$ cat src/rtl/sm_serial_add_ctrl.sv
// Bit-serial sign-magnitude adder controller.
// One full-adder cell is reused per bit, LSB first.
module sm_serial_add_ctrl #(
  parameter int N = 8
) (
  input  logic         clk,
  input  logic         rst,
  input  logic         in_valid,
  output logic         in_ready,
  input  logic         a_sign,
  input  logic [N-1:0] a_mag,
  input  logic         b_sign,
  input  logic [N-1:0] b_mag,
  output logic         out_valid,
  input  logic         out_ready,
  output logic         s_sign,
  output logic [N-1:0] s_mag,
  output logic         overflow,
  output logic         busy
);

  localparam int IW = (N > 2) ? $clog2(N) : 1;
  localparam logic [IW-1:0] LAST = IW'(N - 1);

  localparam logic [1:0] IDLE = 2'd0;
  localparam logic [1:0] ADD  = 2'd1;
  localparam logic [1:0] NEG  = 2'd2;
  localparam logic [1:0] DONE = 2'd3;

  logic [1:0]    state_q, state_d;
  logic          a_sign_q, a_sign_d;
  logic          b_sign_q, b_sign_d;
  logic [N-1:0]  a_mag_q, a_mag_d;
  logic [N-1:0]  b_mag_q, b_mag_d;
  logic          eff_sub_q, eff_sub_d;
  logic [IW-1:0] i_q, i_d;
  logic          carry_q, carry_d;
  logic [N-1:0]  sum_q, sum_d;
  logic          s_sign_q, s_sign_d;
  logic          ovf_q, ovf_d;

  logic fa_a, fa_b, fa_ci, fa_s, fa_co;

  // The single shared full-adder cell
  assign fa_s  = fa_a ^ fa_b ^ fa_ci;
  assign fa_co = (fa_a & fa_b) | (fa_ci & (fa_a ^ fa_b));

  assign in_ready  = (state_q == IDLE);
  assign out_valid = (state_q == DONE);
  assign busy      = (state_q != IDLE);
  assign s_sign    = s_sign_q;
  assign s_mag     = sum_q;
  assign overflow  = ovf_q;

  always_comb begin
    state_d   = state_q;
    a_sign_d  = a_sign_q;
    b_sign_d  = b_sign_q;
    a_mag_d   = a_mag_q;
    b_mag_d   = b_mag_q;
    eff_sub_d = eff_sub_q;
    i_d       = i_q;
    carry_d   = carry_q;
    sum_d     = sum_q;
    s_sign_d  = s_sign_q;
    ovf_d     = ovf_q;
    fa_a      = 1'b0;
    fa_b      = 1'b0;
    fa_ci     = 1'b0;

    case (state_q)
      IDLE: begin
        if (in_valid) begin
          a_sign_d  = a_sign;
          b_sign_d  = b_sign;
          a_mag_d   = a_mag;
          b_mag_d   = b_mag;
          eff_sub_d = a_sign ^ b_sign;
          carry_d   = a_sign ^ b_sign;
          i_d       = '0;
          state_d   = ADD;
        end
      end
      ADD: begin
        fa_a       = a_mag_q[i_q];
        fa_b       = b_mag_q[i_q] ^ eff_sub_q;
        fa_ci      = carry_q;
        sum_d[i_q] = fa_s;
        carry_d    = fa_co;
        i_d        = i_q + IW'(1);
        if (i_q == LAST) begin
          if (!eff_sub_q) begin
            s_sign_d = a_sign_q & (sum_d != '0);
            ovf_d    = fa_co;
            state_d  = DONE;
          end else if (fa_co) begin
            s_sign_d = a_sign_q & (sum_d != '0);
            ovf_d    = 1'b0;
            state_d  = DONE;
          end else begin
            // |A| < |B|: the raw difference is negative, negate it
            i_d     = '0;
            carry_d = 1'b1;
            state_d = NEG;
          end
        end
      end
      NEG: begin
        fa_a       = ~sum_q[i_q];
        fa_b       = 1'b0;
        fa_ci      = carry_q;
        sum_d[i_q] = fa_s;
        carry_d    = fa_co;
        i_d        = i_q + IW'(1);
        if (i_q == LAST) begin
          s_sign_d = b_sign_q & (sum_d != '0);
          ovf_d    = 1'b0;
          state_d  = DONE;
        end
      end
      DONE: begin
        if (out_ready) state_d = IDLE;
      end
      default: state_d = IDLE;
    endcase
  end

  always_ff @(posedge clk) begin
    if (rst) begin
      state_q   <= IDLE;
      a_sign_q  <= 1'b0;
      b_sign_q  <= 1'b0;
      a_mag_q   <= '0;
      b_mag_q   <= '0;
      eff_sub_q <= 1'b0;
      i_q       <= '0;
      carry_q   <= 1'b0;
      sum_q     <= '0;
      s_sign_q  <= 1'b0;
      ovf_q     <= 1'b0;
    end else begin
      state_q   <= state_d;
      a_sign_q  <= a_sign_d;
      b_sign_q  <= b_sign_d;
      a_mag_q   <= a_mag_d;
      b_mag_q   <= b_mag_d;
      eff_sub_q <= eff_sub_d;
      i_q       <= i_d;
      carry_q   <= carry_d;
      sum_q     <= sum_d;
      s_sign_q  <= s_sign_d;
      ovf_q     <= ovf_d;
    end
  end

endmodule

$ cat config.mk
export PLATFORM = asap7
export DESIGN_NAME = sm_serial_add_ctrl
export DESIGN_NICKNAME = d
export VERILOG_FILES = /design/src/rtl/sm_serial_add_ctrl.sv
export SDC_FILE = /design/constraint.sdc
export NUM_CORES = 1
export LEC_CHECK = 0
export BUFFER_PORTS_ARGS = -buffer_cell BUFx2_ASAP7_75t_R
export CAP_MARGIN = 20
export CELL_PAD_IN_SITES_DETAIL_PLACEMENT = 2
export CELL_PAD_IN_SITES_GLOBAL_PLACEMENT = 2
export CORE_MARGIN = 1
export CORE_UTILIZATION = 26
export CORNER = BC
export DETAILED_ROUTE_END_ITERATION = 8
export GPL_TIMING_DRIVEN = 1
export PLACE_DENSITY_LB_ADDON = 0.1
export REMOVE_ABC_BUFFERS = 1
export SLEW_MARGIN = 20
export SYNTH_ARGS = -nofsm -noshare
export SYNTH_HDL_FRONTEND = slang
export SYNTH_SLANG_ARGS = --single-unit
$ cat constraint.sdc
# times in ps, capacitances in fF
create_clock -name clk -period 340 [get_ports clk]
set_input_delay 34 -clock clk [delete_from_list [all_inputs] [get_ports clk]]
set_output_delay 34 -clock clk [all_outputs]
set_load 5 [all_outputs]
$ cat asap7_excerpts/config.mk
# Some lines of asap7/config.mk
# The design's config.mk overrides what is set with ?=.
export DONT_USE_CELLS          = *x1p*_ASAP7* *xp*_ASAP7*
export DONT_USE_CELLS          += SDF* ICG*
export PLACE_DENSITY ?= 0.60
export MIN_ROUTING_LAYER       ?= M2
export MIN_CLK_ROUTING_LAYER   ?= M4
export MAX_ROUTING_LAYER       ?= M7
$ cat asap7_excerpts/tech.lef
# Some lines of asap7/lef/asap7_tech_1x_201209.lef
LAYER M2
  TYPE ROUTING ;
  DIRECTION HORIZONTAL ;
  WIDTH 0.018 ;
  PITCH 0.045 0.036 ;
END M2
LAYER M3
  TYPE ROUTING ;
  DIRECTION VERTICAL ;
  PITCH 0.036 ;
  WIDTH 0.018 ;
END M3
LAYER M4
  TYPE ROUTING ;
  DIRECTION HORIZONTAL ;
  PITCH 0.048 ;
  WIDTH 0.024 ;
END M4
LAYER M5
  TYPE ROUTING ;
  DIRECTION VERTICAL ;
  PITCH 0.048 ;
  WIDTH 0.024 ;
END M5
LAYER M6
  TYPE ROUTING ;
  DIRECTION HORIZONTAL ;
  PITCH 0.064 ;
  WIDTH 0.032 ;
END M6
LAYER M7
  TYPE ROUTING ;
  DIRECTION VERTICAL ;
  PITCH 0.064 ;
  WIDTH 0.032 ;
  TYPE ROUTING ;
  DIRECTION VERTICAL ;
END M7
# Some lines of asap7/lef/asap7sc7p5t_28_R_1x_220121a.lef
SITE asap7sc7p5t
  CLASS CORE ;
  SIZE 0.054 BY 0.270 ;
END asap7sc7p5t
$ cat asap7_excerpts/setRC.tcl
# Some lines of asap7/setRC.tcl
# Resistance in kohm and capacitance in fF, per um of wire. Final timing uses extracted values instead.
set_layer_rc -layer M2 -resistance 4.62311E-02 -capacitance 1.84542E-01
set_layer_rc -layer M3 -resistance 3.63251E-02 -capacitance 1.53955E-01
set_layer_rc -layer M4 -resistance 2.03083E-02 -capacitance 1.89434E-01
set_layer_rc -layer M5 -resistance 1.93005E-02 -capacitance 1.71593E-01
set_layer_rc -layer M6 -resistance 1.18619E-02 -capacitance 1.76146E-01
set_layer_rc -layer M7 -resistance 1.25311E-02 -capacitance 1.47030E-01
set_wire_rc -signal -resistance 3.23151E-02 -capacitance 1.73323E-01
set_wire_rc -clock -resistance 5.13971E-02 -capacitance 1.44549E-01
$ cat asap7_excerpts/cells.lib
/* Excerpt of the cell library that the flow read, with its values unchanged. Cells: for some kinds
   of gate, the type with the most instances after synthesis (run 1). It also covers part of the
   worst setup path after synthesis (run 1). Some of that path's arcs have their delay table, with
   only the index points near the path's slews and loads. Of an arc's conditions, only those that
   set its delay on the path are kept. Further tables are examples, with their first few index
   points only. Units and nominal conditions, the same in each file, are given once. Everything else
   is left out. */
/* asap7/lib/NLDM/asap7sc7p5t_AO_RVT_FF_nldm_211120.lib.gz */
library (asap7sc7p5t_AO_RVT_FF_nldm_211120) {
  delay_model : table_lookup;
  capacitive_load_unit (1,ff);
  leakage_power_unit : "1pW";
  time_unit : "1ps";
  voltage_unit : "1V";
  nom_temperature : 0;
  nom_voltage : 0.77;
  operating_conditions (PVT_0P77V_0C) {
    process : 1;
    temperature : 0;
    voltage : 0.77;
  }
  lu_table_template (delay_template_7x7_x1) {
    variable_1 : input_net_transition;
    variable_2 : total_output_net_capacitance;
  }
  cell (AO32x1_ASAP7_75t_R) {
    area : 0.11664;
    pin (Y) {
      direction : output;
      function : "(A1 * A2 * A3) + (B1 * B2)";
      max_capacitance : 46.08;
      timing () {
        related_pin : "B1";
        timing_sense : positive_unate;
        timing_type : combinational;
        when : "(A1 * A2 * !A3 * B2)";
        cell_fall (delay_template_7x7_x1) {
          index_1 ("5, 10");
          index_2 ("0.72, 1.44, 2.88");
          values ( \
            "20.4311, 22.8672, 26.9813", \
            "21.7358, 24.1981, 28.2935" \
          );
        }
      }
    }
    pin (A1) {
      direction : input;
      capacitance : 0.555933;
      rise_capacitance : 0.551033;
      fall_capacitance : 0.555933;
    }
    pin (A2) {
      direction : input;
      capacitance : 0.469737;
      rise_capacitance : 0.469737;
      fall_capacitance : 0.466388;
    }
    pin (A3) {
      direction : input;
      capacitance : 0.517448;
      rise_capacitance : 0.517448;
      fall_capacitance : 0.513832;
    }
    pin (B1) {
      direction : input;
      capacitance : 0.485909;
      rise_capacitance : 0.485159;
      fall_capacitance : 0.485909;
    }
    pin (B2) {
      direction : input;
      capacitance : 0.443089;
      rise_capacitance : 0.443089;
      fall_capacitance : 0.437955;
    }
  }
}
/* asap7/lib/NLDM/asap7sc7p5t_OA_RVT_FF_nldm_211120.lib.gz */
library (asap7sc7p5t_OA_RVT_FF_nldm_211120) {
  power_lut_template (power_template_7x7_x1) {
    variable_1 : input_transition_time;
    variable_2 : total_output_net_capacitance;
  }
  cell (OA211x2_ASAP7_75t_R) {
    area : 0.11664;
    leakage_power () {
      value : 109.87;
    }
    pin (Y) {
      direction : output;
      function : "(A1 * B * C) + (A2 * B * C)";
      max_capacitance : 92.16;
      internal_power () {
        related_pin : "C";
        when : "(!A1 * A2 * B)";
        rise_power (power_template_7x7_x1) {
          index_1 ("5, 10, 20");
          index_2 ("1.44, 2.88");
          values ( \
            "0.241871, 0.248194", \
            "0.239628, 0.245737", \
            "0.236844, 0.242005" \
          );
        }
      }
    }
    pin (A1) {
      direction : input;
      capacitance : 0.541166;
      rise_capacitance : 0.536639;
      fall_capacitance : 0.541166;
    }
    pin (A2) {
      direction : input;
      capacitance : 0.570419;
      rise_capacitance : 0.570067;
      fall_capacitance : 0.570419;
    }
    pin (B) {
      direction : input;
      capacitance : 0.437017;
      rise_capacitance : 0.437017;
      fall_capacitance : 0.430291;
    }
    pin (C) {
      direction : input;
      capacitance : 0.447261;
      rise_capacitance : 0.447261;
      fall_capacitance : 0.439142;
    }
  }
}
/* asap7/lib/NLDM/asap7sc7p5t_SIMPLE_RVT_FF_nldm_211120.lib.gz */
library (asap7sc7p5t_SIMPLE_RVT_FF_nldm_250407) {
  lu_table_template (delay_template_7x7) {
    variable_1 : input_net_transition;
    variable_2 : total_output_net_capacitance;
  }
  cell (AND4x1_ASAP7_75t_R) {
    area : 0.10206;
    pin (Y) {
      direction : output;
      function : "(A * B * C * D)";
      max_capacitance : 46.08;
      timing () {
        related_pin : "D";
        timing_sense : positive_unate;
        timing_type : combinational;
        cell_fall (delay_template_7x7) {
          index_1 ("5, 10, 20");
          index_2 ("0.72, 1.44, 2.88");
          values ( \
            "11.9384, 13.9406, 17.524", \
            "13.6485, 15.6408, 19.234", \
            "16.7006, 18.7098, 22.2957" \
          );
        }
      }
    }
    pin (A) {
      direction : input;
      capacitance : 0.65759;
      rise_capacitance : 0.656388;
      fall_capacitance : 0.65759;
    }
    pin (B) {
      direction : input;
      capacitance : 0.613859;
      rise_capacitance : 0.613859;
      fall_capacitance : 0.603316;
    }
    pin (C) {
      direction : input;
      capacitance : 0.612111;
      rise_capacitance : 0.612111;
      fall_capacitance : 0.600632;
    }
    pin (D) {
      direction : input;
      capacitance : 0.630056;
      rise_capacitance : 0.630056;
      fall_capacitance : 0.617848;
    }
  }
  cell (FAx1_ASAP7_75t_R) {
    area : 0.20412;
    pin (CON) {
      direction : output;
      function : "(!A * !B) + (!A * !CI) + (!B * !CI)";
      max_capacitance : 46.08;
    }
    pin (SN) {
      direction : output;
      function : "(A * B * !CI) + (A * !B * CI) + (!A * B * CI) + (!A * !B * !CI)";
      max_capacitance : 46.08;
      timing () {
        related_pin : "CON";
        timing_sense : negative_unate;
        timing_type : combinational_rise;
        when : "(!A * !B * CI)";
        cell_rise (delay_template_7x7) {
          index_1 ("20, 40");
          index_2 ("0.72, 1.44");
          values ( \
            "12.8218, 16.15", \
            "16.6515, 21.0538" \
          );
        }
      }
    }
    pin (A) {
      direction : input;
      capacitance : 2.04328;
      rise_capacitance : 2.04328;
      fall_capacitance : 2.0414;
    }
    pin (B) {
      direction : input;
      capacitance : 2.24198;
      rise_capacitance : 2.23871;
      fall_capacitance : 2.24198;
    }
    pin (CI) {
      direction : input;
      capacitance : 1.65129;
      rise_capacitance : 1.64904;
      fall_capacitance : 1.65129;
    }
  }
  cell (NAND2x1_ASAP7_75t_R) {
    area : 0.08748;
    cell_leakage_power : 73.0228;
    leakage_power () {
      value : 73.0228;
    }
    pin (Y) {
      direction : output;
      function : "(!A) + (!B)";
      max_capacitance : 46.08;
    }
    pin (A) {
      direction : input;
      capacitance : 1.07898;
      rise_capacitance : 1.07898;
      fall_capacitance : 1.04531;
    }
    pin (B) {
      direction : input;
      capacitance : 1.08055;
      rise_capacitance : 1.07894;
      fall_capacitance : 1.08055;
    }
  }
  cell (NOR2x1_ASAP7_75t_R) {
    area : 0.08748;
    pin (Y) {
      direction : output;
      function : "(!A * !B)";
      max_capacitance : 46.08;
      timing () {
        related_pin : "B";
        timing_sense : negative_unate;
        timing_type : combinational;
        cell_fall (delay_template_7x7) {
          index_1 ("20, 40");
          index_2 ("1.44, 2.88, 5.76");
          values ( \
            "11.4265, 15.6103, 22.5113", \
            "14.5169, 20.0074, 28.5541" \
          );
        }
      }
    }
    pin (A) {
      direction : input;
      capacitance : 1.08944;
      rise_capacitance : 1.05275;
      fall_capacitance : 1.08944;
    }
    pin (B) {
      direction : input;
      capacitance : 1.10419;
      rise_capacitance : 1.10419;
      fall_capacitance : 1.10223;
    }
  }
}
/* asap7/lib/NLDM/asap7sc7p5t_SEQ_RVT_FF_nldm_220123.lib */
library (asap7sc7p5t_SEQ_RVT_FF_nldm_220123) {
  power_lut_template (passive_power_template_7x1) {
    variable_1 : input_transition_time;
  }
  cell (DFFHQNx1_ASAP7_75t_R) {
    area : 0.2916;
    leakage_power () {
      value : 150.698;
    }
    pin (QN) {
      direction : output;
      function : "IQN";
      max_capacitance : 46.08;
    }
    pin (CLK) {
      direction : input;
      capacitance : 0.52201;
      rise_capacitance : 0.517449;
      fall_capacitance : 0.52201;
      internal_power () {
        when : "(!D * !QN)";
        fall_power (passive_power_template_7x1) {
          index_1 ("5, 10");
          values ( \
            "0.729938, 0.724046" \
          );
        }
      }
    }
    pin (D) {
      direction : input;
      capacitance : 0.62135;
      rise_capacitance : 0.62135;
      fall_capacitance : 0.619256;
    }
    ff (IQN,IQNN) {
      clocked_on : "CLK";
      next_state : "!D";
    }
  }
}
# Yosys cells after proc, flatten, opt, wreduce, memory -nomap -nowiden
# Cells that the tools add are included.
# W data, S select, Z words.
[word_totals] output_inout_bits=13 input_bits=22 word_cells=82 reg_bits=35
[op_classes] bitwise=10 n_reduce_logical=11 addsub=1 eq_ne=9 order_cmp=2 mux=38
[ops] op="$mux W1" n=19
[ops] op="$mux W3" n=4
[ops] op="$bmux W1 S3" n=3
[ops] op="$pmux W3 S3" n=1
[ops] op="$bwmux W8" n=1
[ops] op="$mux W2" n=4
[ops] op="$pmux W2 S4" n=1
[ops] op="$reduce_and A4 Y1" n=2
[ops] op="$reduce_bool A8 Y1" n=1
[ops] op="$ne A2 B2 Y1 const B" n=3
[ops] op="$pmux W1 S2" n=3
[ops] op="$and A1 B1 Y1" n=4
[ops] op="$eq A2 B2 Y1 const B" n=2
[ops] op="$lt A3 B4 Y1 const B" n=1
[ops] op="$reduce_and A2 Y1" n=2
[ops] op="$reduce_bool A2 Y1" n=2
[ops] op="$xor A1 B1 Y1" n=4
[ops] op="$add A3 B1 Y3 const B" n=1
[ops] op="$demux W1 S3" n=1
[ops] op="$eq A3 B3 Y1 const B" n=1
[ops] op="$ge A3 B1 Y1 const B" n=1
[ops] op="$ne A3 B3 Y1 const B" n=1
[ops] op="$pmux W1 S3" n=1
[ops] op="$reduce_bool A3 Y1" n=1
[ops] op="other kinds (7)" n=7

# Depth between registers and ports, before layout
# Gate-level depths: netlist (run 1).
[logic_depth] depth_word=13 ltp_mapped=15 ltp_nobuf=13

# Worst setup path after synthesis (run 1)
# Ideal clock, no wire load.
[synth_path] path_type="register to register" startpoint="register i_q[0]" endpoint="register s_sign_q (netlist: s_sign)" setup_time_ps=15.3 t_arrival_ps=314.1 n_path_buf=3 t_required_ps=324.7 stages_incl_launch_ff=16 period_less_slack_ps=329.4 path_slack_ps=10.6 path_cell_list="DFFHQNx1 BUFx6f BUFx2 NAND2x1 OA211x2 OR3x1 AND4x1 NOR2x1 FAx1 BUFx2 NOR2x1 AND2x2 AO32x1 AO21x1 AND4x1 OAI21x1"
[synth_between] elab_chain_cells=13 elab_cells_between_ends=34 classes_between="order compare: 2; eq/ne: 4; mux: 16; bitwise: 9; reduce/logical: 3"
[synth_rtl] element="from (decl)" line_no="36" source="logic [IW-1:0] i_q, i_d;"
[synth_rtl] element="from (signal assigned)" line_no="148" source="i_q <= i_d;"
[synth_rtl] element="$bmux W1 S3 (on tied branches)" line_no="109, 86"
[synth_rtl] element="$mux W1 (on tied branches)" line_no="109, 86"
[synth_rtl] element="$not A1 Y1 or $xor A1 B1 Y1 (tied branches)" line_no="109, 86"
[synth_rtl] element="$pmux W1 S2 or $mux W1 (tied branches)" line_no="71" source="case (state_q)"
[synth_rtl] element="$xor A1 B1 Y1" line_no="45, 46"
[synth_rtl] element="$xor A1 B1 Y1" line_no="45" source="assign fa_s = fa_a ^ fa_b ^ fa_ci;"
[synth_rtl] element="$bwmux W8" line_no="88, 112"
[synth_rtl] element="$reduce_bool A8 Y1" line_no="93, 97, 116"
[synth_rtl] element="$and A1 B1 Y1" line_no="93, 97"
[synth_rtl] element="$mux W1" line_no="96" source="end else if (fa_co) begin"
[synth_rtl] element="$mux W1" line_no="92" source="if (!eff_sub_q) begin"
[synth_rtl] element="$mux W1" line_no="91" source="if (i_q == LAST) begin"
[synth_rtl] element="$pmux W1 S2" line_no="71"
[synth_rtl] element="to (signal assigned)" line_no="151" source="s_sign_q <= s_sign_d;"
[synth_rtl] element="to (decl)" line_no="39" source="logic s_sign_q, s_sign_d;"
# Several ways; a longest one is shown, not always the timed one. The select of a mux whose other input is x is not followed.
# A chain may end at the register's enable or synchronous reset.

# Final worst setup path (run 1)
# Ends and elaborated chain as after synthesis.

# The excerpt's cells in the synthesized netlist (run 1)
[synth_cell_usage] cell="OA211x2" n=40 total_area_um2=4.666
[synth_cell_usage] cell="NAND2x1" n=36 total_area_um2=3.149
[synth_cell_usage] cell="DFFHQNx1" n=35 total_area_um2=10.206
[synth_cell_usage] cell="NOR2x1" n=10 total_area_um2=0.875
[synth_cell_usage] cell="AO32x1" n=5 total_area_um2=0.583
[synth_cell_usage] cell="AND4x1" n=4 total_area_um2=0.408
[synth_cell_usage] cell="FAx1" n=1 total_area_um2=0.204
[synth_cell_usage] cell="other types (21)" n=117 total_area_um2=9.769
[synth_cell_usage] cell="total" n=248 total_area_um2=29.860

# Worst setup path after synthesis (run 1), arc by arc
# Ideal clock, no wire load.
[synth_path_start] path_type="register to register" launch_clock_arrival_ps=0.0
[synth_path_arcs] cell="DFFHQNx1" pins="CLK->QN" edge_in_out="rise->rise" input_slew_ps=0.0 load_cap_fF=4.05 arc_delay_ps=44.7
[synth_path_arcs] cell="BUFx6f" pins="A->Y" edge_in_out="rise->rise" input_slew_ps=32.5 load_cap_fF=8.53 arc_delay_ps=20.6
[synth_path_arcs] cell="BUFx2" pins="A->Y" edge_in_out="rise->rise" input_slew_ps=12.6 load_cap_fF=8.29 arc_delay_ps=24.9
[synth_path_arcs] cell="NAND2x1" pins="B->Y" edge_in_out="rise->fall" input_slew_ps=27.4 load_cap_fF=0.44 arc_delay_ps=7.0
[synth_path_arcs] cell="OA211x2" pins="C->Y" edge_in_out="fall->fall" input_slew_ps=9.2 load_cap_fF=0.61 arc_delay_ps=26.7
[synth_path_arcs] cell="OR3x1" pins="B->Y" edge_in_out="fall->fall" input_slew_ps=9.2 load_cap_fF=0.62 arc_delay_ps=19.7
[synth_path_arcs] cell="AND4x1" pins="D->Y" edge_in_out="fall->fall" input_slew_ps=8.2 load_cap_fF=1.10 arc_delay_ps=14.1
[synth_path_arcs] cell="NOR2x1" pins="B->Y" edge_in_out="fall->rise" input_slew_ps=8.2 load_cap_fF=2.24 arc_delay_ps=11.0
[synth_path_arcs] cell="FAx1" pins="B->CON" edge_in_out="rise->fall" input_slew_ps=16.8 load_cap_fF=1.86 arc_delay_ps=20.3
[synth_path_arcs] cell="FAx1" pins="CON->SN" edge_in_out="fall->rise" input_slew_ps=28.2 load_cap_fF=0.58 arc_delay_ps=13.6
[synth_path_arcs] cell="BUFx2" pins="A->Y" edge_in_out="rise->rise" input_slew_ps=23.2 load_cap_fF=6.58 arc_delay_ps=25.2
[synth_path_arcs] cell="NOR2x1" pins="B->Y" edge_in_out="rise->fall" input_slew_ps=22.6 load_cap_fF=1.50 arc_delay_ps=12.0
[synth_path_arcs] cell="AND2x2" pins="B->Y" edge_in_out="fall->fall" input_slew_ps=17.3 load_cap_fF=0.49 arc_delay_ps=16.4
[synth_path_arcs] cell="AO32x1" pins="B1->Y" edge_in_out="fall->fall" input_slew_ps=5.8 load_cap_fF=0.63 arc_delay_ps=20.4
[synth_path_arcs] cell="AO21x1" pins="B->Y" edge_in_out="fall->fall" input_slew_ps=8.5 load_cap_fF=0.60 arc_delay_ps=15.4
[synth_path_arcs] cell="AND4x1" pins="C->Y" edge_in_out="fall->fall" input_slew_ps=6.6 load_cap_fF=1.22 arc_delay_ps=13.5
[synth_path_arcs] cell="OAI21x1" pins="A1->Y" edge_in_out="fall->rise" input_slew_ps=8.7 load_cap_fF=0.62 arc_delay_ps=8.5
[synth_capture] t_arrival_ps=314.1 t_required_ps=324.7 path_slack_ps=10.6

==> impl_results.html, run 1 <==
<table>
<tr><th>Metric</th><th>Value</th></tr>
<tr><th colspan="2">Synthesis</th></tr>
<tr><td>Syn Inst Count</td><td>~250</td></tr>
<tr><td>Leading cell type by number of instances after synthesis</td><td>OA211x2_ASAP7_75t_R</td></tr>
<tr><td>Post-synthesis share of cell area spent on and, or, nand and nor gates</td><td>between 20% and 30%</td></tr>
<tr><td>Most common library cells after synthesis</td><td>OA211x2_ASAP7_75t_R, NAND2x1_ASAP7_75t_R, DFFHQNx1_ASAP7_75t_R, INVx1_ASAP7_75t_R, AO21x1_ASAP7_75t_R</td></tr>
<tr><td>Post-synthesis instance area</td><td>29.9 µm²</td></tr>
<tr><td>Adder and majority cell fraction of the synthesized area</td><td>0.684%</td></tr>
<tr><td>Synth unique cells</td><td>28</td></tr>
<tr><td>Dominant cells by area after synthesis</td><td>DFFHQNx1_ASAP7_75t_R, OA211x2_ASAP7_75t_R, NAND2x1_ASAP7_75t_R</td></tr>
<tr><td>Count of warnings emitted by yosys</td><td>1</td></tr>
<tr><td>Post-synth top area cell</td><td>DFFHQNx1_ASAP7_75t_R</td></tr>
<tr><td>Area fraction of the dominant cell type after synthesis</td><td>approximately a third</td></tr>
<tr><td>Synth Flop Type</td><td>DFFHQNx1_ASAP7_75t_R</td></tr>
<tr><td>Post-synthesis compound-gate area fraction</td><td>between 20 and 30%</td></tr>
<tr><td>Async SR Flop Fraction</td><td>0%</td></tr>
<tr><td>Mean instance size in the synthesized netlist</td><td>0.120 µm²</td></tr>
<tr><td>Largest family of logic cells by synthesized area</td><td>compound AO/OA/AOI/OAI gates</td></tr>
<tr><td>Part of the Yosys area used for sequential elements</td><td>34.2%</td></tr>
<tr><td>Post-synthesis sequential element count</td><td>35</td></tr>
<tr><td>Xor and xnor fraction of the mapped netlist area</td><td>1.66%</td></tr>
<tr><th colspan="2">Timing</th></tr>
<tr><td>Slew at the pin with the worst max-slew slack</td><td>152 ps</td></tr>
<tr><td>Number of hold-slack violations in the final timing report</td><td>0</td></tr>
<tr><td>Fmax</td><td>3060 MHz</td></tr>
<tr><td>Slew Limit Fails</td><td>0</td></tr>
<tr><td>Total setup violations reported at the end of the flow</td><td>0</td></tr>
<tr><td>Setup skew after layout</td><td>around 2.7 ps</td></tr>
<tr><td>Slew Limit Headroom</td><td>52.5%</td></tr>
<tr><td>Setup repair after global routing missed its margin</td><td>false</td></tr>
<tr><td>Fin crit period</td><td>~330 ps</td></tr>
<tr><td>Final worst-path cycle share</td><td>between 90% and 100%</td></tr>
<tr><th colspan="2">Setup path</th></tr>
<tr><td>Top fanout value on the critical path</td><td>10</td></tr>
<tr><td>Number of cells on the critical path</td><td>15</td></tr>
<tr><td>Data required time of the critical path</td><td>approximately 380 ps</td></tr>
<tr><td>Launch point of the worst path</td><td>i_q[0]</td></tr>
<tr><td>Slowest cell on crit path</td><td>DFFHQNx1_ASAP7_75t_R</td></tr>
<tr><td>Critical Setup Path Class</td><td>reg2reg</td></tr>
<tr><td>Worst path cell trace</td><td>BUFx6f, INVx3, OA211x2, AO21x1, OA21x2, XOR2x1, OR3x1, FAx1, BUFx3, NOR2x1, AND2x2, AO32x1, AO21x1, AND4x1, OAI21x1</td></tr>
<tr><td>Kind of cell adding the most delay to the critical path</td><td>compound AO/OA/AOI/OAI gates</td></tr>
<tr><td>Crit path DAT</td><td>367 ps</td></tr>
<tr><td>Register-to-Register Path Depth</td><td>15</td></tr>
<tr><td>CP Capture Type</td><td>register</td></tr>
<tr><td>Worst path bufs/invs</td><td>3</td></tr>
<tr><td>Sort of element at the start of the critical path</td><td>register</td></tr>
<tr><td>Cell mode on critical path</td><td>AO21x1_ASAP7_75t_R</td></tr>
<tr><td>Launching point of the worst reg2reg path</td><td>i_q[0]</td></tr>
<tr><td>CP max stage delay</td><td>43 ps</td></tr>
<tr><th colspan="2">Global route</th></tr>
<tr><td>Via count of the first global-routing pass</td><td>about 2300</td></tr>
<tr><td>Wire length of the first global-routing pass</td><td>between 1000 and 1500 µm</td></tr>
<tr><td>Total congestion overflow</td><td>0</td></tr>
<tr><td>Overall fraction of global-route tracks in use</td><td>5.69%</td></tr>
<tr><td>Largest net degree at the start of global routing</td><td>34</td></tr>
<tr><th colspan="2">Pwr</th></tr>
<tr><td>Worst IR drop on VDD</td><td>2.03 mV</td></tr>
<tr><td>Total Power</td><td>~0.00037 W</td></tr>
<tr><td>Power per standard cell area</td><td>10700 mW/mm²</td></tr>
<tr><td>Static power due to leakage</td><td>between 20 and 25 nW</td></tr>
<tr><th colspan="2">Clocking</th></tr>
<tr><td>CTS sink count</td><td>35</td></tr>
<tr><td>Number of CTS-inserted buffers</td><td>5</td></tr>
<tr><td>Count of H-tree levels built during CTS</td><td>2</td></tr>
<tr><td>Maximum number of buffers from clock root to sink</td><td>2</td></tr>
<tr><td>Clock tree from TritonCTS</td><td>done</td></tr>
<tr><td>Clock root buffer</td><td>BUFx4_ASAP7_75t_R</td></tr>
<tr><td>Insertion delay of the later-clocked pin in the worst-skew pair</td><td>between 40 and 50 ps</td></tr>
<tr><td>Clock edge transition at the registers on the reported setup and hold paths</td><td>18 ps</td></tr>
<tr><th colspan="2">Floorplan</th></tr>
<tr><td>Core Footprint</td><td>112 µm²</td></tr>
<tr><td>I/O Pins</td><td>35</td></tr>
<tr><td>Number of cell rows</td><td>39</td></tr>
<tr><td>Chip width</td><td>about 13 µm</td></tr>
<tr><td>Initial core utilization</td><td>26.7%</td></tr>
<tr><td>Chip height</td><td>12.7 µm</td></tr>
<tr><td>Floorplan die area</td><td>~160 µm²</td></tr>
<tr><th colspan="2">Finish</th></tr>
<tr><td>Fraction of layout cells with a size suffix above 1</td><td>39.4%</td></tr>
<tr><td>Number of diodes added for antenna fixing</td><td>0</td></tr>
<tr><td>Fill cells</td><td>about 650</td></tr>
<tr><td>Cell area after layout</td><td>34.8 µm²</td></tr>
<tr><td>Area grow syn2layout</td><td>16.7%</td></tr>
<tr><td>Net count reported at finish</td><td>304</td></tr>
<tr><td>Area occupied by registers</td><td>10.2 µm²</td></tr>
<tr><td>Total area of multi-input combinational cells</td><td>16.6 µm²</td></tr>
<tr><th colspan="2">Hold path</th></tr>
<tr><td>Hold WC Path Type</td><td>in2reg</td></tr>
<tr><td>Hold depth</td><td>2</td></tr>
<tr><td>Min-Delay Startpoint</td><td>b_mag[5]</td></tr>
<tr><th colspan="2">Detailed routing</th></tr>
<tr><td>Number of vias per cell after detailed routing</td><td>~6.2</td></tr>
<tr><td>Number of vias in the routed layout</td><td>2226</td></tr>
<tr><td>Post-route DRC</td><td>0</td></tr>
<tr><td>Aggregate routed wire length</td><td>734 µm</td></tr>
<tr><td>Final routed wire length divided by cell count</td><td>around 2.0 µm</td></tr>
<tr><td>DRT iter0 DRCs</td><td>56</td></tr>
<tr><td>Antenna-violating nets left</td><td>0</td></tr>
<tr><td>Detailed-routing iteration count for the pre-antenna-repair pass</td><td>3</td></tr>
<tr><th colspan="2">Run status</th></tr>
<tr><td>Status</td><td>finished clean</td></tr>
<tr><th colspan="2">Place</th></tr>
<tr><td>Area of placed instances</td><td>33.9 µm²</td></tr>
<tr><td>Half-perimeter wire length after placement</td><td>543 µm</td></tr>
<tr><td>Port Buffer Count</td><td>34</td></tr>
<tr><td>Final RePlAce weighted congestion</td><td>0.534</td></tr>
<tr><th colspan="2">Job</th></tr>
<tr><td>Max-capacitance violation count</td><td>0</td></tr>
</table>
path summary, 6_finish.rpt:
path / slack, ps / end
max: 13 / s_sign
min: 10 / b_mag_q[5]
max reg2reg: 13 / s_sign
min reg2reg: 46 / s_sign
cells in the final DEF (no fill, tap or decap), types with 2 or more instances in the layout:
master,instances
OR4x1_ASAP7_75t_R,6
DFFHQNx1_ASAP7_75t_R,34
AO22x1_ASAP7_75t_R,2
AND2x2_ASAP7_75t_R,7
OA211x2_ASAP7_75t_R,40
OR3x1_ASAP7_75t_R,11
AO21x1_ASAP7_75t_R,21
INVx1_ASAP7_75t_R,26
OR5x1_ASAP7_75t_R,2
BUFx3_ASAP7_75t_R,9
AND3x1_ASAP7_75t_R,6
AO32x1_ASAP7_75t_R,5
INVx3_ASAP7_75t_R,2
OR2x2_ASAP7_75t_R,3
AND4x1_ASAP7_75t_R,4
BUFx2_ASAP7_75t_R,36
OA21x2_ASAP7_75t_R,2
NOR2x1_ASAP7_75t_R,10
NAND2x1_ASAP7_75t_R,36
OAI21x1_ASAP7_75t_R,2
BUFx6f_ASAP7_75t_R,2
BUFx4_ASAP7_75t_R,5
BUFx4f_ASAP7_75t_R,2
AOI21x1_ASAP7_75t_R,3
registers in the layout (all words and copies together), names as in the netlist, 2 cells and up:
register and count:
i_q 3, a_mag_q 8, s_mag 8, b_mag_q 8, state_q 2
per-layer routing:
metal	track usage, %	up-vias	wire length (µm)
M1	-	930	-
M5	1.64	0	20
M4	1.93	22	33
M6	0	0	0
M3	11.0	62	343
M2	13.2	1212	336
M7	0	-	0
report_power, final:
group	internal [W]	switching, W	total (W)	leakage, nW
Sequential	0.000166	0.00000744	0.000174	5.72
Clock	0.0000531	0.0000557	0.000109	0.598
Combinational	0.0000468	0.0000445	0.0000914	15.6
cell families (layout without fill, tap and decap cells):
| family | Yosys count | count (layout) |
|---|---|---|
| DFF | 35 | 35 |
| AOI/OAI and AO/OA | 76 | 76 |
| xor gates and xnor gates | 3 | 3 |
| buffers and inverters | 48 | 82 |
| adders and majority gates | 1 | 1 |
| and+or+nand+nor | 85 | 85 |
through the flow:
| step | util [%] | TNS [ps] | setup WS, ps | instances | hold slack (ps) |
|---|---|---|---|---|---|
| 2_1_floorplan | - | -421 | -96.6 | 228 | 28.7 |
| 3_3_place_gp | 30.3 | 0 | 12.1 | 351 | 45.4 |
| 3_5_place_dp | 30.3 | 0 | 7.80 | 351 | 45.7 |
| 4_1_cts | 31.1 | 0 | 10.6 | 360 | 9.38 |
| 5_1_grt | 31.1 | 0 | 2.05 | 360 | 7.50 |
| 6_report | 31.1 | 0 | 13.4 | 360 | 10.4 |
final cells by class:
cell class / count / share of cell area (%)
Tap cell: 78 / 6.53
Multi-Input combinational cell: 165 / 47.7
Sequential cell: 35 / 29.3
Clock buffer: 8 / 2.34
Inverter: 28 / 3.68
Timing Repair Buffer: 46 / 10.4
worst reg2reg max path, stage by stage, from the launching register on:
cell,delay (ps)
DFFHQNx1_ASAP7_75t_R,43
BUFx6f_ASAP7_75t_R,19
INVx3_ASAP7_75t_R,8
OA211x2_ASAP7_75t_R,27
AO21x1_ASAP7_75t_R,17
OA21x2_ASAP7_75t_R,19
XOR2x1_ASAP7_75t_R,17
OR3x1_ASAP7_75t_R,24
FAx1_ASAP7_75t_R,38
BUFx3_ASAP7_75t_R,23
NOR2x1_ASAP7_75t_R,14
AND2x2_ASAP7_75t_R,16
AO32x1_ASAP7_75t_R,17
AO21x1_ASAP7_75t_R,12
AND4x1_ASAP7_75t_R,24
OAI21x1_ASAP7_75t_R,7
what timing repair did:
item | in CTS | in global routing
resized for setup | 0 | 1
setup endpoints to repair | 0 | 1
hold buffers | 1 | 0
hold endpoints to repair | 1 | 0
setup buffers | 0 | 0
Power figures use the tool's default switching activity.
==> run 2: changes to the inputs <==
--- a/config.mk
+++ b/config.mk
@@ -5,6 +5,7 @@
 export SDC_FILE = /design/constraint.sdc
 export NUM_CORES = 1
 export LEC_CHECK = 0
+export ABC_AREA = 1
 export BUFFER_PORTS_ARGS = -buffer_cell BUFx2_ASAP7_75t_R
 export CAP_MARGIN = 20
 export CELL_PAD_IN_SITES_DETAIL_PLACEMENT = 2
==> run 2 against run 1 <==
Core utilization grew 1.9 points; maximum frequency increased by 10%; routed wire length grew 4.0%; synthesized cell count up 8.9%; largest cell class unchanged; sequential cell count is the same; non-clock buffer count grew 17; largest power group unchanged; total power increased by 33%.
==> impl_results.html, run 2 <==
<table>
<tr><th>Metric</th><th>Value</th></tr>
<tr><th colspan="2">Synthesis</th></tr>
<tr><td>Mean instance size in the synthesized netlist</td><td>0.119 µm² (was 0.120 µm²)</td></tr>
<tr><td>Post-synthesis instance area</td><td>32.0 µm² (was 29.9 µm²)</td></tr>
<tr><td>Part of the Yosys area used for sequential elements</td><td>31.9% (was 34.2%)</td></tr>
<tr><td>Async SR Flop Fraction</td><td>0% (unchanged)</td></tr>
<tr><td>Post-synthesis sequential element count</td><td>35 (unchanged)</td></tr>
<tr><td>Most common library cells after synthesis</td><td>DFFHQNx1_ASAP7_75t_R, INVx1_ASAP7_75t_R, NOR2x1_ASAP7_75t_R, OA21x2_ASAP7_75t_R, AO21x1_ASAP7_75t_R (was OA211x2_ASAP7_75t_R, NAND2x1_ASAP7_75t_R, DFFHQNx1_ASAP7_75t_R, INVx1_ASAP7_75t_R, AO21x1_ASAP7_75t_R)</td></tr>
<tr><td>Synth unique cells</td><td>29 (was 28)</td></tr>
<tr><td>Count of warnings emitted by yosys</td><td>1 (unchanged)</td></tr>
<tr><td>Leading cell type by number of instances after synthesis</td><td>DFFHQNx1_ASAP7_75t_R (was OA211x2_ASAP7_75t_R)</td></tr>
<tr><td>Synth Flop Type</td><td>DFFHQNx1_ASAP7_75t_R (unchanged)</td></tr>
<tr><td>Syn Inst Count</td><td>270 (was 248)</td></tr>
<tr><td>Dominant cells by area after synthesis</td><td>DFFHQNx1_ASAP7_75t_R, OA21x2_ASAP7_75t_R, NOR2x1_ASAP7_75t_R (was DFFHQNx1_ASAP7_75t_R, OA211x2_ASAP7_75t_R, NAND2x1_ASAP7_75t_R)</td></tr>
<tr><td>Area fraction of the dominant cell type after synthesis</td><td>31.9% (was 34.2%)</td></tr>
<tr><td>Post-synth top area cell</td><td>DFFHQNx1_ASAP7_75t_R (unchanged)</td></tr>
<tr><th colspan="2">Finish</th></tr>
<tr><td>Area grow syn2layout</td><td>22.6% (was 16.7%)</td></tr>
<tr><td>Final non-filler cell total</td><td>404 (was 360)</td></tr>
<tr><td>Net count reported at finish</td><td>346 (was 304)</td></tr>
<tr><td>Most used cells in the layout excluding fill and tap cells</td><td>DFFHQNx1_ASAP7_75t_R, BUFx2_ASAP7_75t_R, INVx1_ASAP7_75t_R (was OA211x2_ASAP7_75t_R, NAND2x1_ASAP7_75t_R, BUFx2_ASAP7_75t_R)</td></tr>
<tr><td>Fraction of layout cells with a size suffix above 1</td><td>41.0% (was 39.4%)</td></tr>
<tr><td>Leading cell type in the layout, fill and taps excluded</td><td>DFFHQNx1_ASAP7_75t_R (was OA211x2_ASAP7_75t_R)</td></tr>
<tr><td>Number of diodes added for antenna fixing</td><td>0 (unchanged)</td></tr>
<tr><th colspan="2">Floorplan</th></tr>
<tr><td>Number of cell rows</td><td>40 (was 39)</td></tr>
<tr><td>Chip width</td><td>13.1 µm (was 12.7 µm)</td></tr>
<tr><td>Floorplan die area</td><td>171 µm² (was 162 µm²)</td></tr>
<tr><td>Chip height</td><td>13.1 µm (was 12.7 µm)</td></tr>
<tr><td>Core Footprint</td><td>119 µm² (was 112 µm²)</td></tr>
<tr><td>I/O Pins</td><td>35 (unchanged)</td></tr>
<tr><td>Initial core utilization</td><td>26.9% (was 26.7%)</td></tr>
<tr><th colspan="2">Run status</th></tr>
<tr><td>Status</td><td>finished clean (unchanged)</td></tr>
<tr><th colspan="2">Timing</th></tr>
<tr><td>Number of hold-slack violations in the final timing report</td><td>0 (unchanged)</td></tr>
<tr><td>Fin crit period</td><td>296 ps (was 327 ps)</td></tr>
<tr><td>Setup skew after layout</td><td>3.00 ps (was 2.70 ps)</td></tr>
<tr><td>Slew at the pin with the worst max-slew slack</td><td>159 ps (was 152 ps)</td></tr>
<tr><td>Post-layout worst setup margin</td><td>43.9 ps (was 13.4 ps)</td></tr>
<tr><td>Slew Limit Headroom</td><td>50.4% (was 52.5%)</td></tr>
<tr><td>Final worst-path cycle share</td><td>87.1% (was 96.1%)</td></tr>
<tr><td>Fmax</td><td>3380 MHz (was 3060 MHz)</td></tr>
<tr><td>Total setup violations reported at the end of the flow</td><td>0 (unchanged)</td></tr>
<tr><td>Slew Limit Fails</td><td>0 (unchanged)</td></tr>
<tr><td>Setup repair after global routing missed its margin</td><td>false (unchanged)</td></tr>
<tr><th colspan="2">Place</th></tr>
<tr><td>Placement Setup Slack</td><td>-48.6 ps (was 7.80 ps)</td></tr>
<tr><td>Final RePlAce weighted congestion</td><td>0.544 (was 0.534)</td></tr>
<tr><td>Half-perimeter wire length after placement</td><td>592 µm (was 543 µm)</td></tr>
<tr><td>Port Buffer Count</td><td>34 (unchanged)</td></tr>
<tr><td>Cell Count Post-Placement</td><td>393 (was 351)</td></tr>
<tr><th colspan="2">Clocking</th></tr>
<tr><td>CTS hold repair buffers</td><td>0 (was 1)</td></tr>
<tr><td>Clock root buffer</td><td>BUFx4_ASAP7_75t_R (unchanged)</td></tr>
<tr><td>Clock edge transition at the registers on the reported setup and hold paths</td><td>19 ps (was 18 ps)</td></tr>
<tr><td>CTS sink count</td><td>35 (unchanged)</td></tr>
<tr><td>Count of H-tree levels built during CTS</td><td>2 (unchanged)</td></tr>
<tr><td>Clock tree from TritonCTS</td><td>done (unchanged)</td></tr>
<tr><td>Number of CTS-inserted buffers</td><td>5 (unchanged)</td></tr>
<tr><td>Quantity of gates resized following cts</td><td>0 (unchanged)</td></tr>
<tr><td>Insertion delay of the later-clocked pin in the worst-skew pair</td><td>43 ps (was 42 ps)</td></tr>
<tr><td>Maximum number of buffers from clock root to sink</td><td>2 (unchanged)</td></tr>
<tr><th colspan="2">Setup path</th></tr>
<tr><td>Data required time of the critical path</td><td>374 ps (was 380 ps)</td></tr>
<tr><td>Sort of element at the start of the critical path</td><td>register (unchanged)</td></tr>
<tr><td>Worst reg2reg endpoint</td><td>s_sign (unchanged)</td></tr>
<tr><td>Critical Setup Path Class</td><td>reg2reg (unchanged)</td></tr>
<tr><td>Top fanout value on the critical path</td><td>6 (was 10)</td></tr>
<tr><td>Launch point of the worst path</td><td>i_q[0] (unchanged)</td></tr>
<tr><td>Register-to-Register Path Depth</td><td>15 (unchanged)</td></tr>
<tr><td>CP Capture Type</td><td>register (unchanged)</td></tr>
<tr><td>Launching point of the worst reg2reg path</td><td>i_q[0] (unchanged)</td></tr>
<tr><td>Flop-to-flop setup slack</td><td>44 ps (was 13 ps)</td></tr>
<tr><td>End point of the critical path</td><td>s_sign (unchanged)</td></tr>
<tr><td>Crit path DAT</td><td>330 ps (was 367 ps)</td></tr>
<tr><th colspan="2">Detailed routing</th></tr>
<tr><td>DRT iter0 DRCs</td><td>43 (was 56)</td></tr>
<tr><td>Detailed-routing iteration count for the pre-antenna-repair pass</td><td>4 (was 3)</td></tr>
<tr><td>Post-route DRC</td><td>0 (unchanged)</td></tr>
<tr><td>Final routed wire length divided by cell count</td><td>1.89 µm (was 2.04 µm)</td></tr>
<tr><td>Wl on M2</td><td>347 µm (was 336 µm)</td></tr>
<tr><td>Number of vias per cell after detailed routing</td><td>5.95 (was 6.18)</td></tr>
<tr><td>Wire length on M3</td><td>357 µm (was 343 µm)</td></tr>
<tr><td>Aggregate routed wire length</td><td>763 µm (was 734 µm)</td></tr>
<tr><td>Number of vias in the routed layout</td><td>2405 (was 2226)</td></tr>
<tr><td>WL M4</td><td>37 µm (was 33 µm)</td></tr>
<tr><td>Antenna-violating nets left</td><td>0 (unchanged)</td></tr>
<tr><th colspan="2">Global route</th></tr>
<tr><td>Overall fraction of global-route tracks in use</td><td>5.78% (was 5.69%)</td></tr>
<tr><td>Wire length of the first global-routing pass</td><td>1220 µm (was 1170 µm)</td></tr>
<tr><td>Largest net degree at the start of global routing</td><td>32 (was 34)</td></tr>
<tr><td>Total congestion overflow</td><td>0 (unchanged)</td></tr>
<tr><td>Via count of the first global-routing pass</td><td>2516 (was 2341)</td></tr>
<tr><th colspan="2">Pwr</th></tr>
<tr><td>Reported net switching power</td><td>0.000163 W (was 0.000108 W)</td></tr>
<tr><td>Logic pwr share</td><td>33.5% (was 24.4%)</td></tr>
<tr><td>Share of total power in the clock network</td><td>29.6% (was 29.1%)</td></tr>
<tr><td>Worst IR drop on VDD</td><td>4.62 mV (was 2.03 mV)</td></tr>
<tr><td>Portion of total power attributed to sequential cells</td><td>37.0% (was 46.4%)</td></tr>
<tr><td>Internal Dissipation</td><td>0.000334 W (was 0.000266 W)</td></tr>
<tr><td>Switching Fraction</td><td>32.7% (was 28.8%)</td></tr>
<tr><td>Power per standard cell area</td><td>12700 mW/mm² (was 10700 mW/mm²)</td></tr>
<tr><td>Static power due to leakage</td><td>25.7 nW (was 21.9 nW)</td></tr>
<tr><th colspan="2">Hold path</th></tr>
<tr><td>Hold WC Path Type</td><td>in2reg (unchanged)</td></tr>
<tr><td>Min-Delay Startpoint</td><td>rst (was b_mag[5])</td></tr>
<tr><th colspan="2">Job</th></tr>
<tr><td>Max-capacitance violation count</td><td>0 (unchanged)</td></tr>
</table>
-- run 2: cell count changes in the layout (fill, tap and decap cells not counted), sizes merged, moves of 8 or more --
cell,previous run,this run
AND2,7,16
BUF,54,70
INV,28,38
NAND2,36,25
NOR2,10,28
OA21,2,26
OA211,40,10
OAI21,2,16
OR3,11,3
-- run 2: routing by layer --
metal | GRT usage [%] | share of wire, %
M2 | 13.5 | 45
M3 | 11.5 | 47
M4 | 1.80 | 4.8
M5 | 1.37 | 2.8
M6 | 0 | 0
M7 | 0 | 0
-- run 2: cell families (layout without fill, tap and decap cells) --
group	count (synthesis)	count (layout)	synth area share, %
flip-flops	35	35	31.9
AO/OA/AOI/OAI	88	88	29.7
AND/OR/NAND/NOR	91	91	27.2
adder cells (fa/ha/maj)	1	1	0.638
XOR/XNOR	1	1	0.501
buffers and inverters	54	108	10.1
-- run 2: worst min-delay path by stage --
stage / endpoint / slack [ps] / cells past startpoint
global route: state_q[0] / 0.7 / 2
CTS: state_q[0] / 1 / 2
detailed placement: carry_q / 42 / 1
floorplan: state_q[0] / 29 / 1
global placement: carry_q / 43 / 1
finish: state_q[0] / 1 / 2
-- run 2: timing repair --
action / in CTS / in global routing
hold endpoints to repair: 0 / 0
setup endpoints to repair: 8 / 0
setup buffers: 3 / 0
-- run 2: area by class of cell --
type | count | area [µm²]
multi-input combinational | 181 | 18.6
inverter | 37 | 1.71
clock inverter | 1 | 0.102
clock buffer | 7 | 1.06
fill | 712 | 79.8
timing repair buffer | 63 | 5.25
sequential | 35 | 10.2
tap | 80 | 2.33
-- run 2: power groups by stage --
stage                     sequential (W)  combinational [W]  clock (W)
after floorplan                 0.000193           0.000120          0
after global placement          0.000190           0.000163          0
after detailed placement        0.000190           0.000163          0
after CTS                       0.000184           0.000168   0.000150
after global routing            0.000184           0.000176   0.000155
final                           0.000184           0.000166   0.000147
-- run 2: through the flow --
step | hold WS (ps) | TNS, ps | utilization [%] | cell area [µm²] | total power [W]
after floorplan | 28.7 | -517 | - | 30.5 | 0.000313
final | 1.29 | 0 | 33.0 | 39.2 | 0.000496
after global placement | 42.8 | -214 | 31.8 | 37.8 | 0.000352
after detailed placement | 42.1 | -206 | 31.8 | 37.8 | 0.000352
after CTS | 1.17 | 0 | 33.0 | 39.2 | 0.000502
after global routing | 0.655 | 0 | 33.0 | 39.2 | 0.000515
-- run 2: worst max-delay path, cell delays in order, from the launching register on --
cell and delay [ps]:
DFFHQNx1_ASAP7_75t_R 46, BUFx3_ASAP7_75t_R 20, BUFx3_ASAP7_75t_R 14, OA21x2_ASAP7_75t_R 16
OA21x2_ASAP7_75t_R 13, AOI211x1_ASAP7_75t_R 11, NOR2x1_ASAP7_75t_R 13, NOR2x1_ASAP7_75t_R 13
FAx1_ASAP7_75t_R 40, BUFx3_ASAP7_75t_R 25, INVx1_ASAP7_75t_R 17, OAI21x1_ASAP7_75t_R 16
NOR2x1_ASAP7_75t_R 12, NAND2x1_ASAP7_75t_R 12, OAI21x1_ASAP7_75t_R 8, AOI21x1_ASAP7_75t_R 9
==> run 3: changes to the inputs <==
--- a/config.mk
+++ b/config.mk
@@ -6,12 +6,12 @@
 export NUM_CORES = 1
 export LEC_CHECK = 0
 export ABC_AREA = 1
-export BUFFER_PORTS_ARGS = -buffer_cell BUFx2_ASAP7_75t_R
+export BUFFER_PORTS_ARGS = -buffer_cell BUFx4_ASAP7_75t_R
 export CAP_MARGIN = 20
 export CELL_PAD_IN_SITES_DETAIL_PLACEMENT = 2
 export CELL_PAD_IN_SITES_GLOBAL_PLACEMENT = 2
 export CORE_MARGIN = 1
-export CORE_UTILIZATION = 26
+export CORE_UTILIZATION = 33
 export CORNER = BC
 export DETAILED_ROUTE_END_ITERATION = 8
 export GPL_TIMING_DRIVEN = 1
==> run 3 against run 2 <==
First-iteration DRC count fell by 21%; cell count fell by 7.2%; via count fell by 5.4%; register-to-register slack got worse by 14 ps; non-clock buffer count fell by 21; worst setup slack got worse by 14 ps; routed wire length fell by 7.7%; sequential cell count did not move; clock power fell by 28%; sequential share of layout area rose by 1.2 points; clock skew rose by 0.24 ps; count of clock-buffer cells in the layout did not move; largest power group unchanged; highest routed layer unchanged.
==> impl_results.html, run 3 (synthesis results as in run 2) <==
<table>
<tr><th>Metric</th><th>Value</th></tr>
<tr><th colspan="2">Global route</th></tr>
<tr><td>Via count of the first global-routing pass</td><td>2395 (was 2516)</td></tr>
<tr><td>Overall fraction of global-route tracks in use</td><td>6.57% (was 5.78%)</td></tr>
<tr><td>Wire length of the first global-routing pass</td><td>1160 µm (was 1220 µm)</td></tr>
<tr><td>Total congestion overflow</td><td>0 (unchanged)</td></tr>
<tr><td>Largest net degree at the start of global routing</td><td>32 (unchanged)</td></tr>
<tr><th colspan="2">Pwr</th></tr>
<tr><td>Internal Dissipation</td><td>0.000294 W (was 0.000334 W)</td></tr>
<tr><td>Worst IR drop on VDD</td><td>2.10 mV (was 4.62 mV)</td></tr>
<tr><td>Portion of total power attributed to sequential cells</td><td>41.0% (was 37.0%)</td></tr>
<tr><td>Power per standard cell area</td><td>11900 mW/mm² (was 12700 mW/mm²)</td></tr>
<tr><td>Switching Fraction</td><td>34.3% (was 32.7%)</td></tr>
<tr><td>Reported net switching power</td><td>0.000154 W (was 0.000163 W)</td></tr>
<tr><td>Static power due to leakage</td><td>23.7 nW (was 25.7 nW)</td></tr>
<tr><td>Logic pwr share</td><td>35.4% (was 33.5%)</td></tr>
<tr><td>Total Power</td><td>0.000448 W (was 0.000496 W)</td></tr>
<tr><td>Share of total power in the clock network</td><td>23.6% (was 29.6%)</td></tr>
<tr><th colspan="2">Detailed routing</th></tr>
<tr><td>Number of vias per cell after detailed routing</td><td>6.07 (was 5.95)</td></tr>
<tr><td>WL M4</td><td>27 µm (was 37 µm)</td></tr>
<tr><td>Number of vias in the routed layout</td><td>2275 (was 2405)</td></tr>
<tr><td>DRT iter0 DRCs</td><td>34 (was 43)</td></tr>
<tr><td>Aggregate routed wire length</td><td>704 µm (was 763 µm)</td></tr>
<tr><td>Post-route DRC</td><td>0 (unchanged)</td></tr>
<tr><td>Detailed-routing iteration count for the pre-antenna-repair pass</td><td>4 (unchanged)</td></tr>
<tr><td>Antenna-violating nets left</td><td>0 (unchanged)</td></tr>
<tr><td>Final routed wire length divided by cell count</td><td>1.88 µm (was 1.89 µm)</td></tr>
<tr><td>Wire length on M3</td><td>340 µm (was 357 µm)</td></tr>
<tr><td>Wl on M2</td><td>314 µm (was 347 µm)</td></tr>
<tr><th colspan="2">Timing</th></tr>
<tr><td>Total setup violations reported at the end of the flow</td><td>0 (unchanged)</td></tr>
<tr><td>Slew Limit Fails</td><td>0 (unchanged)</td></tr>
<tr><td>Fmax</td><td>3220 MHz (was 3380 MHz)</td></tr>
<tr><td>Final worst-path cycle share</td><td>91.3% (was 87.1%)</td></tr>
<tr><td>Number of hold-slack violations in the final timing report</td><td>0 (unchanged)</td></tr>
<tr><td>Post-layout worst setup margin</td><td>29.5 ps (was 43.9 ps)</td></tr>
<tr><td>Fin crit period</td><td>311 ps (was 296 ps)</td></tr>
<tr><td>Slew at the pin with the worst max-slew slack</td><td>153 ps (was 159 ps)</td></tr>
<tr><td>Setup repair after global routing missed its margin</td><td>false (unchanged)</td></tr>
<tr><td>Setup skew after layout</td><td>3.24 ps (was 3.00 ps)</td></tr>
<tr><td>Slew Limit Headroom</td><td>52.2% (was 50.4%)</td></tr>
<tr><th colspan="2">Finish</th></tr>
<tr><td>Number of diodes added for antenna fixing</td><td>0 (unchanged)</td></tr>
<tr><td>Net count reported at finish</td><td>325 (was 346)</td></tr>
<tr><td>Area grow syn2layout</td><td>17.3% (was 22.6%)</td></tr>
<tr><td>Utilization after layout</td><td>39.5% (was 33.0%)</td></tr>
<tr><td>Most used cells in the layout excluding fill and tap cells</td><td>DFFHQNx1_ASAP7_75t_R, BUFx4_ASAP7_75t_R, INVx1_ASAP7_75t_R (was DFFHQNx1_ASAP7_75t_R, BUFx2_ASAP7_75t_R, INVx1_ASAP7_75t_R)</td></tr>
<tr><td>Cell area after layout</td><td>37.5 µm² (was 39.2 µm²)</td></tr>
<tr><td>Final non-filler cell total</td><td>375 (was 404)</td></tr>
<tr><td>Leading cell type in the layout, fill and taps excluded</td><td>DFFHQNx1_ASAP7_75t_R (unchanged)</td></tr>
<tr><td>Fraction of layout cells with a size suffix above 1</td><td>37.0% (was 41.0%)</td></tr>
<tr><th colspan="2">Clocking</th></tr>
<tr><td>Buffer count from post-CTS setup fixing</td><td>0 (was 3)</td></tr>
<tr><td>Number of CTS-inserted buffers</td><td>5 (unchanged)</td></tr>
<tr><td>Count of H-tree levels built during CTS</td><td>2 (unchanged)</td></tr>
<tr><td>Clock tree from TritonCTS</td><td>done (unchanged)</td></tr>
<tr><td>CTS sink count</td><td>35 (unchanged)</td></tr>
<tr><td>Clock edge transition at the registers on the reported setup and hold paths</td><td>26 ps (was 19 ps)</td></tr>
<tr><td>Insertion delay of the later-clocked pin in the worst-skew pair</td><td>39 ps (was 43 ps)</td></tr>
<tr><td>Clock root buffer</td><td>BUFx2_ASAP7_75t_R (was BUFx4_ASAP7_75t_R)</td></tr>
<tr><td>Maximum number of buffers from clock root to sink</td><td>2 (unchanged)</td></tr>
<tr><td>CTS hold repair buffers</td><td>0 (unchanged)</td></tr>
<tr><td>Quantity of gates resized following cts</td><td>0 (unchanged)</td></tr>
<tr><th colspan="2">Place</th></tr>
<tr><td>Port Buffer Count</td><td>34 (unchanged)</td></tr>
<tr><td>Half-perimeter wire length after placement</td><td>545 µm (was 592 µm)</td></tr>
<tr><td>Placement Setup Slack</td><td>30.3 ps (was -48.6 ps)</td></tr>
<tr><td>Final RePlAce weighted congestion</td><td>0.538 (was 0.544)</td></tr>
<tr><td>Area of placed instances</td><td>36.7 µm² (was 37.8 µm²)</td></tr>
<tr><td>Cell Count Post-Placement</td><td>367 (was 393)</td></tr>
<tr><th colspan="2">Hold path</th></tr>
<tr><td>Hold WC Path Type</td><td>in2reg (unchanged)</td></tr>
<tr><td>Min-Delay Startpoint</td><td>rst (unchanged)</td></tr>
<tr><td>Hold depth</td><td>2 (unchanged)</td></tr>
<tr><td>Endpoint, Worst Hold</td><td>state_q[0] (unchanged)</td></tr>
<tr><th colspan="2">Setup path</th></tr>
<tr><td>Crit path DAT</td><td>342 ps (was 330 ps)</td></tr>
<tr><td>Sort of element at the start of the critical path</td><td>register (unchanged)</td></tr>
<tr><td>Worst reg2reg endpoint</td><td>s_sign (unchanged)</td></tr>
<tr><td>Critical Setup Path Class</td><td>reg2reg (unchanged)</td></tr>
<tr><td>CP Capture Type</td><td>register (unchanged)</td></tr>
<tr><td>Top fanout value on the critical path</td><td>14 (was 6)</td></tr>
<tr><td>Flop-to-flop setup slack</td><td>29 ps (was 44 ps)</td></tr>
<tr><td>Data required time of the critical path</td><td>371 ps (was 374 ps)</td></tr>
<tr><td>Launching point of the worst reg2reg path</td><td>i_q[0] (unchanged)</td></tr>
<tr><td>Register-to-Register Path Depth</td><td>14 (was 15)</td></tr>
<tr><th colspan="2">Floorplan</th></tr>
<tr><td>Floorplan die area</td><td>140 µm² (was 171 µm²)</td></tr>
<tr><td>Chip width</td><td>11.8 µm (was 13.1 µm)</td></tr>
<tr><td>Chip height</td><td>11.8 µm (was 13.1 µm)</td></tr>
<tr><td>I/O Pins</td><td>35 (unchanged)</td></tr>
<tr><td>Number of cell rows</td><td>36 (was 40)</td></tr>
<tr><td>Initial core utilization</td><td>33.7% (was 26.9%)</td></tr>
<tr><td>Core Footprint</td><td>95.0 µm² (was 119 µm²)</td></tr>
<tr><th colspan="2">Run status</th></tr>
<tr><td>Status</td><td>finished clean (unchanged)</td></tr>
<tr><th colspan="2">Job</th></tr>
<tr><td>Max-capacitance violation count</td><td>0 (unchanged)</td></tr>
</table>
run 3: worst max path at each step:
stage | from | end
2_1_floorplan | i_q[0] | s_sign
3_3_place_gp | i_q[0] | s_sign
3_5_place_dp | i_q[0] | s_sign
4_1_cts | i_q[0] | s_sign
5_1_grt | i_q[0] | s_sign
6_report | i_q[0] | s_sign
run 3: area by class of cell:
class | count | area, µm²
Clock buffer | 7 | 0.714
Clock inverter | 1 | 0.0729
Fill cell | 610 | 57.5
Inverter | 37 | 1.71
Multi-Input combinational cell | 181 | 18.6
Sequential cell | 35 | 10.2
Tap cell | 72 | 2.10
Timing Repair Buffer | 42 | 4.17
run 3: power by group through the flow:
stage / Clock, W / Sequential, W / Combinational [W]
after floorplan: 0 / 0.000193 / 0.000120
after global placement: 0 / 0.000190 / 0.000160
after detailed placement: 0 / 0.000190 / 0.000161
after CTS: 0.000108 / 0.000184 / 0.000161
after global routing: 0.000112 / 0.000185 / 0.000168
final: 0.000106 / 0.000184 / 0.000159
run 3: metrics by stage:
stage | TNS, ps | hold WS (ps)
floorplan | -517 | 28.7
global placement | 0 | 42.3
detailed placement | 0 | 42.5
CTS | 0 | 4.54
global route | 0 | 3.94
finish | 0 | 5.13
run 3: metal layers:
metal	global-route usage, %	vias up	share of wire (%)
M1	-	954	-
M2	14.9	1243	45
M3	13.3	56	48
M4	1.86	22	3.8
M5	1.84	0	3.0
M6	0	0	0
M7	0	-	0
run 3: worst max-delay path, cell delays in order, from the launching register on:
cell and delay [ps]:
DFFHQNx1_ASAP7_75t_R 45, BUFx3_ASAP7_75t_R 28, NOR2x2_ASAP7_75t_R 26, AO21x1_ASAP7_75t_R 23, OR3x1_ASAP7_75t_R 23, AOI21x1_ASAP7_75t_R 9
NOR2x1_ASAP7_75t_R 15, FAx1_ASAP7_75t_R 28, BUFx3_ASAP7_75t_R 24, INVx1_ASAP7_75t_R 18, OAI21x1_ASAP7_75t_R 17, NOR2x1_ASAP7_75t_R 12
NAND2x1_ASAP7_75t_R 12, OAI21x1_ASAP7_75t_R 9, AOI21x1_ASAP7_75t_R 9
